--- src/rtl/hazard_ctrl.sv ---
// Pipeline hazard controller: operand forwarding selects, load-use stalls,
// memory-wait freeze, exception drain sequencing and redirect flushes.
module hazard_fwd_unit (
  input  logic [4:0] src,
  input  logic [4:0] ex_dst,
  input  logic [4:0] mem_dst,
  input  logic [4:0] wb_dst,
  input  logic       ex_regwrite,
  input  logic       mem_regwrite,
  input  logic       wb_regwrite,
  output logic [1:0] sel
);
  always_comb begin
    sel = 2'd0;
    if (src != 5'd0) begin
      if (ex_regwrite && ex_dst == src)        sel = 2'd1;
      else if (mem_regwrite && mem_dst == src) sel = 2'd2;
      else if (wb_regwrite && wb_dst == src)   sel = 2'd3;
    end
  end
endmodule

module hazard_ctrl (
  input  logic        clk,
  input  logic        reset,
  input  logic [4:0]  id_rs,
  input  logic [4:0]  id_rt,
  input  logic [4:0]  ex_dst,
  input  logic [4:0]  mem_dst,
  input  logic [4:0]  wb_dst,
  input  logic        ex_regwrite,
  input  logic        mem_regwrite,
  input  logic        wb_regwrite,
  input  logic        ex_memread,
  input  logic        redirect,
  input  logic        exc_req,
  input  logic        dmem_busy,
  output logic [1:0]  ctrl_rs,
  output logic [1:0]  ctrl_rt,
  output logic        if_we,
  output logic        id_we,
  output logic        ex_we,
  output logic        mem_we,
  output logic        wb_we,
  output logic        if_flush,
  output logic        id_flush,
  output logic        ex_flush,
  output logic [1:0]  pc_sel,
  output logic [1:0]  state,
  output logic [15:0] stall_cnt
);
  localparam int NUM_OPS = 2;

  typedef enum logic [1:0] {RUN = 2'd0, MWAIT = 2'd1, EXC = 2'd2} state_e;

  state_e      state_q, state_d;
  logic [1:0]  drain_q, drain_d;
  logic [15:0] stall_q, stall_d;

  logic [NUM_OPS-1:0][4:0] op_src;
  logic [NUM_OPS-1:0][1:0] op_sel;
  logic                    load_use;

  assign op_src = {id_rt, id_rs};

  for (genvar g = 0; g < NUM_OPS; g++) begin : g_fwd
    hazard_fwd_unit u_fwd (
      .src          (op_src[g]),
      .ex_dst       (ex_dst),
      .mem_dst      (mem_dst),
      .wb_dst       (wb_dst),
      .ex_regwrite  (ex_regwrite),
      .mem_regwrite (mem_regwrite),
      .wb_regwrite  (wb_regwrite),
      .sel          (op_sel[g])
    );
  end

  assign load_use = ex_memread && (ex_dst != 5'd0) &&
                    ((ex_dst == id_rs) || (ex_dst == id_rt));

  always_comb begin
    ctrl_rs  = op_sel[0];
    ctrl_rt  = op_sel[1];
    if_we    = 1'b1;
    id_we    = 1'b1;
    ex_we    = 1'b1;
    mem_we   = 1'b1;
    wb_we    = 1'b1;
    if_flush = 1'b0;
    id_flush = 1'b0;
    ex_flush = 1'b0;
    pc_sel   = 2'd0;
    state_d  = state_q;
    drain_d  = drain_q;

    case (state_q)
      RUN: begin
        if (dmem_busy) begin
          {if_we, id_we, ex_we, mem_we, wb_we} = 5'b0;
          state_d = MWAIT;
        end else if (exc_req) begin
          if_we    = 1'b0;
          id_we    = 1'b0;
          id_flush = 1'b1;
          ex_flush = 1'b1;
          drain_d  = 2'd2;
          state_d  = EXC;
        end else if (redirect) begin
          {if_flush, id_flush, ex_flush} = 3'b111;
          pc_sel = 2'd1;
        end else if (load_use) begin
          if_we    = 1'b0;
          id_we    = 1'b0;
          ex_flush = 1'b1;
        end
      end
      MWAIT: begin
        {if_we, id_we, ex_we, mem_we, wb_we} = 5'b0;
        if (!dmem_busy) state_d = RUN;
      end
      EXC: begin
        // A memory stall freezes the drain entirely, including the vector fetch.
        if (dmem_busy) begin
          {if_we, id_we, ex_we, mem_we, wb_we} = 5'b0;
        end else begin
          if_we    = 1'b0;
          id_we    = 1'b0;
          id_flush = 1'b1;
          if (drain_q == 2'd0) begin
            pc_sel  = 2'd2;
            if_we   = 1'b1;
            state_d = RUN;
          end else begin
            drain_d = 2'(drain_q - 2'd1);
          end
        end
      end
      default: state_d = RUN;
    endcase

    if (reset) begin
      {if_we, id_we, ex_we, mem_we, wb_we} = 5'b0;
      {if_flush, id_flush, ex_flush}       = 3'b111;
      pc_sel  = 2'd0;
      ctrl_rs = 2'd0;
      ctrl_rt = 2'd0;
      state_d = RUN;
      drain_d = 2'd0;
    end
  end

  always_comb begin
    stall_d = stall_q;
    if (reset)                             stall_d = 16'd0;
    else if (!id_we && stall_q != 16'hFFFF) stall_d = stall_q + 16'd1;
  end

  always_ff @(posedge clk) begin
    state_q <= state_d;
    drain_q <= drain_d;
    stall_q <= stall_d;
  end

  assign state     = state_q;
  assign stall_cnt = stall_q;
endmodule
--- config.mk ---
export PLATFORM = ihp-sg13g2
export DESIGN_NAME = hazard_ctrl
export DESIGN_NICKNAME = d
export VERILOG_FILES = /design/src/rtl/hazard_ctrl.sv
export SDC_FILE = /design/constraint.sdc
export NUM_CORES = 1
export LEC_CHECK = 0
export BUFFER_PORTS_ARGS = -buffer_cell sg13g2_buf_2
export CORE_MARGIN = 20
export CORE_UTILIZATION = 54
export CTS_BUF_LIST = sg13g2_buf_8
export DETAILED_ROUTE_END_ITERATION = 6
export PLACE_DENSITY = 0.93
export SYNTH_ARGS = -nofsm -noshare
export SYNTH_HDL_FRONTEND = slang
export SYNTH_HIERARCHICAL = 1
export SYNTH_SLANG_ARGS = --single-unit
--- constraint.sdc ---
create_clock -name clk -period 1.7 [get_ports clk]
set_clock_uncertainty 0.15 [all_clocks]
set_input_delay 0.085 -clock clk [delete_from_list [all_inputs] [get_ports clk]]
set_output_delay 0.085 -clock clk [all_outputs]
set_load 0.02 [all_outputs]
==> results.cfg, run 1 <==
[logic_synthesis]
yosys.area.top_type = dfrbpq_1
synth.top_cell.area_share_pct = 30.44
synthCells = 231
ys_warn_count = 5
ys_seq_elements = 20
netlist_top_cells_area = dfrbpq_1 30%, xor2_1 15%, nand3_1 5.6%
synth_cell_types = 30
postSynthAreaPerCell_um2 = 13.93
netlist_area_um2 = 3219
yosysSeqAreaShare_pct = 30.44

[final_layout]
multi_input_area_um2 = 2068
drive_gt1_share_pct = 23.68
layout_common_cells = 67 x buf_2, 34 x xor2_1, 20 x nand3_1, 20 x dfrbpq_1, 20 x tiehi
final_common_cell = buf_2
fill_cells = 272
utilization_pct = 73.88
nets = 357
area_growth_pct = 26.61
n_antenna_cell = 0
final-seq-area_um2 = 979.8
final_cells = 321

[critical_path]
crit_family = simple AND/OR/NAND/NOR gates
cp_max_fo = 6
end_kind = register
worstPathArrival_ns = 1.50
critPathBufInv = 0
path_class = reg -> reg
critPathRequiredTime_ns = 1.57
crit_top_cell = nand4_1
startpoint_type = register
cp_slowest_cell = nand4_1
crit_chain = and4_1 -> and3_1 -> nand4_1 -> nor2_2 -> nand4_1 -> mux2_1
max_stage_delay_ns = 0.25

[global_route]
grt-ovfl-total = 0
grt_pass1_vias = 1851
grt_pass1_wl_um = 11490
metal4_usage_pct = 0.6885
use_metal2_pct = 19.66
antenna_found_initial = 0
grt_usage_pct = 7.340
grt_max_degree = 9
grt_busiest_layer = Metal2
grt_util_metal3_pct = 10.32

[drt]
avgViaCountPerCell = 5.732
ant_nets = 0
route.detailed.drc = 0
first_pass_iters = 4
drt_iter0_markers = 91
wl_um = 7373
wl_per_cell_um = 22.97
vias = 1840

[clock_tree]
clockBufferDepth = 2
cts_root_buffer = buf_8
clk_pin_slew_worst_paths_ns = 0.03
htreeDepth = 2
cts_tree = built
numCtsBuffers = 5
clock_latency_ns = 0.14
cts_setup_buffers = 0
clkSinkCount = 20

[floorplanning]
initial_utilization_pct = 58.36
fp.dieW_um = 117.2
nWellTaps = 0
fp.dieH_um = 117.2
placementRows = 19
coreArea_um2 = 5516
pin_count = 66
die-area_um2 = 13740

[placement]
dpl.cell_count = 315
numPortBuffers = 65
hpwl_um = 6281
place.gp.congestion = 0.5592
place_ws_ns = 0.05678

[timing]
tightest_slew_ns = 0.2904
final_hold_viol_count = 0
layout_min_cycle_time_ns = 1.626
slew_violations = 0
fin_setup_tns_ns = 0
grt_setup_unrepaired = false
hold_slack_ns = 0.03191
max_freq_mhz = 615.1
setup_viol = 0
drv_fanout = 0
setup_slack_ns = 0.07412
max_slew_margin_pct = 88.42
fin_crit_sh_pct = 95.64

[pwr]
power_leakage_nw = 113.0
ir_worst_vdd_mv = 3.460
power_density_nw_per_um2 = 294.6

[hold_path]
hp-class = in -> reg

[outcome]
status = finished clean

[job]
cap_violations = 0
[cells in the mapped netlist]
master,number
tiehi,1
buf_4,1
nand4_1,4
a21o_1,8
a22oi_1,1
and2_1,3
nand2b_1,2
and4_1,7
nor3_1,10
dfrbpq_1,20
nor2_1,18
and3_1,1
nor2_2,1
mux2_1,7
or2_1,2
xor2_1,34
buf_2,1
nor2b_1,10
nand3b_1,1
buf_1,8
a21oi_1,15
xnor2_1,6
inv_1,15
nor4_2,3
nand2_1,10
nor4_1,8
a221oi_1,1
or4_1,3
nand3_1,20
o21ai_1,10
[sequential cells by signal (all words and copies together), names as in the netlist]
signal	count
stall_cnt	16
drain_q	2
state	2
[cells by family (layout without fill, tap and decap cells)]
group,count (synthesis),count (layout),share of synthesized area (%)
other,1,20,0.2255
XOR/XNOR,40,40,18.04
flip-flops,20,20,30.44
AND/OR/NAND/NOR,103,103,31.29
multiplexers,7,7,3.946
AO/OA/AOI/OAI,35,35,10.99
buffers and inverters,25,96,5.073
[layout make-up]
| type | count | share of cell area (%) |
|---|---|---|
| flip-flops and latches | 20 | 24.04 |
| clock buffers | 5 | 2.894 |
| multi-input cells | 185 | 50.76 |
| tie cells | 20 | 3.562 |
| repair buffers | 76 | 16.74 |
| inverters | 15 | 2.004 |
[where the power goes]
part           internal, mW  total, mW  switching, mW
Sequential            0.651      0.661        0.00926
Clock                 0.216      0.330          0.114
Combinational        0.0902      0.210          0.120
[stage by stage]
| stage | power (mW) | instance area, um^2 |
|---|---|---|
| floorplan | 0.7834 | 3357 |
| global placement | 0.8633 | 3939 |
| detailed placement | 0.8710 | 3939 |
| CTS | 1.205 | 4073 |
| global route | 1.246 | 4075 |
| finish | 1.201 | 4075 |
[layer usage]
| metal | part of all wire (%) | routed length (um) |
|---|---|---|
| Metal5 | 0 | 0 |
| Metal4 | 4.8 | 355 |
| Metal3 | 40 | 2965 |
| Metal2 | 55 | 4052 |
[timing repair]
action	4_1_cts	5_1_grt
gates resized for setup	0	1
endpoints found under the hold margin	1	0
hold buffers	1	0
setup endpoints to repair	0	5
[final timing paths]
| check | startpoint | end | slack (ns) | depth (start not counted) |
|---|---|---|---|---|
| worst max-delay path | stall_cnt[2] | stall_cnt[11] | 0.07 | 6 |
| worst min-delay path | exc_req | state[1] | 0.03 | 3 |
| worst max register to register | stall_cnt[2] | stall_cnt[11] | 0.07 | 6 |
| worst min register to register | state[0] | state[1] | 0.18 | 1 |
[tightest hold or removal path, stage by stage]
cell and delay [ns]:
buf_2 0.08, a21oi_1 0.08, nor4_1 0.04
Power figures use the tool's default switching activity.
==> inputs of run 2 (changes only) <==
--- a/config.mk
+++ b/config.mk
@@ -7,11 +7,10 @@
 export LEC_CHECK = 0
 export BUFFER_PORTS_ARGS = -buffer_cell sg13g2_buf_2
 export CORE_MARGIN = 20
-export CORE_UTILIZATION = 54
+export CORE_UTILIZATION = 53
 export CTS_BUF_LIST = sg13g2_buf_8
 export DETAILED_ROUTE_END_ITERATION = 6
-export PLACE_DENSITY = 0.93
+export PLACE_DENSITY = 0.89
 export SYNTH_ARGS = -nofsm -noshare
 export SYNTH_HDL_FRONTEND = slang
-export SYNTH_HIERARCHICAL = 1
 export SYNTH_SLANG_ARGS = --single-unit
==> run 2 against run 1 <==
Combinational power shrank 14%. Flip-flop and latch count is the same. Global-route usage grew 0.23 points. Routed wire length shrank 5.1%. Worst setup slack gained 0.068 ns. Maximum frequency grew 4.4%. Clock power is essentially flat. Sequential share of layout area grew 1.6 points. Final cell count shrank 5.6%. First-iteration DRC count shrank 8.8%. Synthesized area shrank 7.8%. Clock-buffer cell count is the same. Critical path type is now in -> out.
==> results.cfg, run 2 <==
[floorplanning]
fp.dieH_um = 114.8
nWellTaps = 0
fp.dieW_um = 114.8
placementRows = 19
pin_count = 66
die-area_um2 = 13190
coreArea_um2 = 5343
initial_utilization_pct = 55.55

[final_layout]
fill_cells = 281
n_antenna_cell = 0
utilization_pct = 71.44
area_growth_pct = 28.61
layout_common_cells = 65 x buf_2, 22 x xor2_1, 20 x dfrbpq_1, 20 x tiehi
multi_input_area_um2 = 1798
final-seq-area_um2 = 979.8
largest_register_ffs = 16
drive_gt1_share_pct = 24.42
final_common_cell = buf_2
nets = 339

[drt]
ant_nets = 0
wl_per_cell_um = 23.10
avgViaCountPerCell = 5.706
first_pass_iters = 4
drt_iter0_markers = 83
route.detailed.drc = 0
vias = 1729
wl_um = 6999

[logic_synthesis]
yosysMostFrequentCell = xor2_1
yosysSeqAreaShare_pct = 33.01
yosys-top-cells-count = 22 x xor2_1, 20 x dfrbpq_1, 18 x inv_1, 18 x nand3_1, 17 x a21oi_1
synthCells = 212
postSynthAreaPerCell_um2 = 14.00
netlist_area_um2 = 2968
synth_cell_types = 30
netlist_top_cells_area = dfrbpq_1 33%, xor2_1 11%, nand3_1 5.5%
ys_seq_elements = 20
ys_warn_count = 1
yosys.area.top_type = dfrbpq_1
synth.top_cell.area_share_pct = 33.01
synthFlopType = dfrbpq_1

[timing]
tightest_slew_ns = 0.2479
max_slew_margin_pct = 90.11
setup_viol = 0
fin_crit_sh_pct = 91.62
layout_min_cycle_time_ns = 1.557
max_freq_mhz = 642.1
grt_setup_unrepaired = false
final_hold_viol_count = 0
slew_violations = 0
hold_slack_ns = 0.03770
fin_setup_tns_ns = 0
drv_fanout = 0

[global_route]
grt-ovfl-total = 0
antenna_found_initial = 0
grt_usage_pct = 7.569
grt_pass1_vias = 1702
grt_pass1_wl_um = 10940
grt_max_degree = 9

[pwr]
ir_worst_vdd_mv = 3.923
power_leakage_nw = 112.9
power_density_nw_per_um2 = 307.7

[clock_tree]
clock_latency_ns = 0.14
htreeDepth = 2
cts_setup_buffers = 0
clockBufferDepth = 2
cts_tree = built
numCtsBuffers = 5
cts_root_buffer = buf_8
clk_pin_slew_worst_paths_ns = 0.03
clkSinkCount = 20

[job]
cap_violations = 0

[critical_path]
end_kind = output port
worstPathArrival_ns = 1.32
rrSetupSlack_ns = 0.20
startpoint_type = input port
r2r_start = stall_cnt[6]
critPathRequiredTime_ns = 1.46
crit_path_start = dmem_busy
cp_max_fo = 6
r2r_cells = 7
reg2reg_to = stall_cnt[12]
path_class = in -> out
crit_end = if_we

[placement]
hpwl_um = 5913
numPortBuffers = 65
place.gp.congestion = 0.5540

[outcome]
status = finished clean

[hold_path]
hold_path_depth = 3
hp-class = in -> reg
-- run 2: changes by cell type after synthesis, sizes merged, moves of 4 or more --
cell,change
xor2,-12
and3,+4
nor2,-5
and4,-5
and2,+4
-- run 2: cell type report --
type	instances	area share, %
tie	20	3.802
sequential	20	25.67
inverter	18	2.567
clock buffer	5	3.089
multi-input combinational	164	47.10
timing repair buffer	76	17.78
-- run 2: worst min path at each step --
stage | from | slack (ns) | end
final | exc_req | 0.04 | state[1]
after CTS | exc_req | 0.03 | state[1]
after detailed placement | dmem_busy | 0.14 | state[0]
after global placement | dmem_busy | 0.13 | state[0]
after floorplan | dmem_busy | 0.03 | state[0]
after global routing | exc_req | 0.06 | state[1]
-- run 2: stage by stage --
stage | cells | setup WS [ns] | cell area [um^2] | total power, mW
floorplan | 231 | 0.2902 | 3106 | 0.7670
global placement | 297 | 0.2051 | 3683 | 0.8362
detailed placement | 297 | 0.1508 | 3683 | 0.8421
CTS | 303 | 0.1427 | 3818 | 1.177
global route | 303 | 0.05213 | 3818 | 1.218
finish | 303 | 0.1425 | 3818 | 1.175
-- run 2: critical path: stages --
cell	delay [ns]
dlygate4sd3_1	0.36
buf_2	0.10
or4_1	0.19
a21oi_1	0.10
o21ai_1	0.16
buf_1	0.16
nand2b_1	0.06
buf_2	0.11
-- run 2: metal layers --
layer / share of wire, % / wire length, um / vias to the layer above / track usage (%)
Metal5: 0.20 / 14 / - / 0
Metal4: 4.4 / 305 / 6 / 0.5968
Metal3: 39 / 2719 / 59 / 10.46
Metal2: 57 / 3960 / 750 / 20.59
Metal1: - / - / 914 / -
-- run 2: cell families (layout without fill, tap and decap cells) --
kind of cell,after synthesis,in the layout,share of synthesized area [%]
and+or+nand+nor,91,91,29.52
AOI/OAI and AO/OA,37,37,12.84
xor gates and xnor gates,31,31,15.16
buffers and inverters,27,99,6.174
DFF,20,20,33.01
muxes,5,5,3.056
other,1,20,0.2445
-- run 2: timing repair --
item,4_1_cts,5_1_grt
hold buffers,1,0
hold endpoints to repair,1,0
gates resized for setup,0,0
-- run 2: power by group --
part / switching (mW) / internal, mW
registers: 0.00903 / 0.651
clock network: 0.117 / 0.216
logic: 0.103 / 0.0785
total: 0.229 / 0.946
==> inputs of run 3 (changes only) <==
--- a/config.mk
+++ b/config.mk
@@ -6,11 +6,13 @@
 export NUM_CORES = 1
 export LEC_CHECK = 0
 export BUFFER_PORTS_ARGS = -buffer_cell sg13g2_buf_2
+export CAP_MARGIN = 25
 export CORE_MARGIN = 20
-export CORE_UTILIZATION = 53
+export CORE_UTILIZATION = 54
 export CTS_BUF_LIST = sg13g2_buf_8
 export DETAILED_ROUTE_END_ITERATION = 6
 export PLACE_DENSITY = 0.89
 export SYNTH_ARGS = -nofsm -noshare
 export SYNTH_HDL_FRONTEND = slang
+export SYNTH_HIERARCHICAL = 1
 export SYNTH_SLANG_ARGS = --single-unit
==> run 3 against run 2 <==
Die area up 4.2%. Maximum frequency is 1.7% lower. Register-to-register slack got worse by 0.06 ns. Routed wire length grew 2.8%. Hold slack worse by 0.0081 ns. Global-route usage fell by 0.35 points. Worst setup slack lost 0.026 ns. Via count increased by 6.2%. Final cell count up 6.9%. Combinational power rose by 17%. Largest power group unchanged. Highest routed layer unchanged.
==> results.cfg, run 3 (synthesis results as in run 1) <==
[placement]
hpwl_um = 6063
numPortBuffers = 65
place.gp.congestion = 0.5467

[drt]
avgViaCountPerCell = 5.670
first_pass_iters = 4
drt_iter0_markers = 64
ant_nets = 0
wl_um = 7194
wl_per_cell_um = 22.20
vias = 1837
route.detailed.drc = 0

[timing]
setup_viol = 0
fin_setup_tns_ns = 0
drv_fanout = 0
grt_setup_unrepaired = false
tightest_slew_ns = 0.2861
max_freq_mhz = 631.4
final_hold_viol_count = 0
layout_min_cycle_time_ns = 1.584
slew_violations = 0
fin_crit_sh_pct = 93.17
hold_slack_ns = 0.02964
max_slew_margin_pct = 88.59

[final_layout]
layout_common_cells = 66 x buf_2, 34 x xor2_1, 20 x nand3_1, 20 x dfrbpq_1, 20 x tiehi
area_growth_pct = 27.34
drive_gt1_share_pct = 23.46
final_common_cell = buf_2
largest_register_ffs = 16
fill_cells = 283
n_antenna_cell = 0
utilization_pct = 74.31
nets = 360

[hold_path]
hp-class = in -> reg

[global_route]
grt-ovfl-total = 0
grt_pass1_wl_um = 11120
grt_max_degree = 9
grt_usage_pct = 7.221
grt_pass1_vias = 1726
antenna_found_initial = 0

[clock_tree]
clock_latency_ns = 0.14
clkSinkCount = 20
cts_root_buffer = buf_8
cts_tree = built
clockBufferDepth = 2
clk_pin_slew_worst_paths_ns = 0.03
numCtsBuffers = 5
htreeDepth = 2

[pwr]
p_comb_share_pct = 17.5
seq_power_share_pct = 54.7
power_leakage_nw = 107.0
switching_share_pct = 20.47
net-switching-power_uw = 246.7
power_mw = 1.206
p_clk_share_pct = 27.7
p_int_uw = 958.7
ir_worst_vdd_mv = 1.367
power_density_nw_per_um2 = 294.1

[critical_path]
rrSetupSlack_ns = 0.14
end_kind = register
worstPathArrival_ns = 1.44
cp_max_fo = 6
startpoint_type = input port
path_class = in -> reg
critPathRequiredTime_ns = 1.56

[floorplanning]
die-area_um2 = 13740
nWellTaps = 0
placementRows = 19
fp.dieW_um = 117.2
initial_utilization_pct = 58.36
pin_count = 66
fp.dieH_um = 117.2
coreArea_um2 = 5516

[job]
cap_violations = 0

[outcome]
status = finished clean
[run 3: final cells by class]
cell class / count / area, um^2 / area share (%)
inverters: 15 / 81.65 / 1.992
multi-input cells: 185 / 2072 / 50.55
repair buffers: 79 / 702.2 / 17.13
tie cells: 20 / 145.2 / 3.541
clock buffers: 5 / 117.9 / 2.877
flip-flops and latches: 20 / 979.8 / 23.90
[run 3: through the flow]
stage                     worst slack [ns]  cell area (um^2)  cells
after detailed placement            0.1524              3945    316
after global routing              0.002680              4099    324
after CTS                          0.07706              4079    322
after global placement              0.1985              3945    316
after floorplan                     0.1953              3357    250
final                               0.1161              4099    324
[run 3: timing repair]
item | CTS | global route
setup buffers | 0 | 2
hold buffers | 1 | 0
hold endpoints to repair | 1 | 0
setup endpoints to repair | 0 | 8
gates resized for setup | 0 | 2
[run 3: per-layer routing]
metal   global-route usage, %  wire [um]
Metal2                  19.83       4105
Metal5                      0          7
Metal4                 0.1377        226
Metal3                  10.19       2855
[run 3: power by group through the flow]
stage	clock network, mW	registers, mW	logic [mW]
2_1_floorplan	0	0.667	0.117
3_3_place_gp	0	0.664	0.199
3_5_place_dp	0	0.665	0.206
4_1_cts	0.340	0.660	0.208
5_1_grt	0.358	0.661	0.230
6_report	0.334	0.660	0.211
[run 3: path summary, 6_finish.rpt]
kind,from,end,cells past startpoint
max,dmem_busy,stall_cnt[9],10
min,exc_req,state[1],3
max reg2reg,stall_cnt[3],stall_cnt[14],6
min reg2reg,state[0],state[1],1
[run 3: worst max-delay path: stages]
cell and delay, ns:
dlygate4sd3_1 0.34, buf_2 0.09, nor2_2 0.05, nand3_1 0.07, nand3b_1 0.12, o21ai_1 0.17
buf_1 0.18, buf_1 0.13, nand3_1 0.09, a21oi_1 0.09
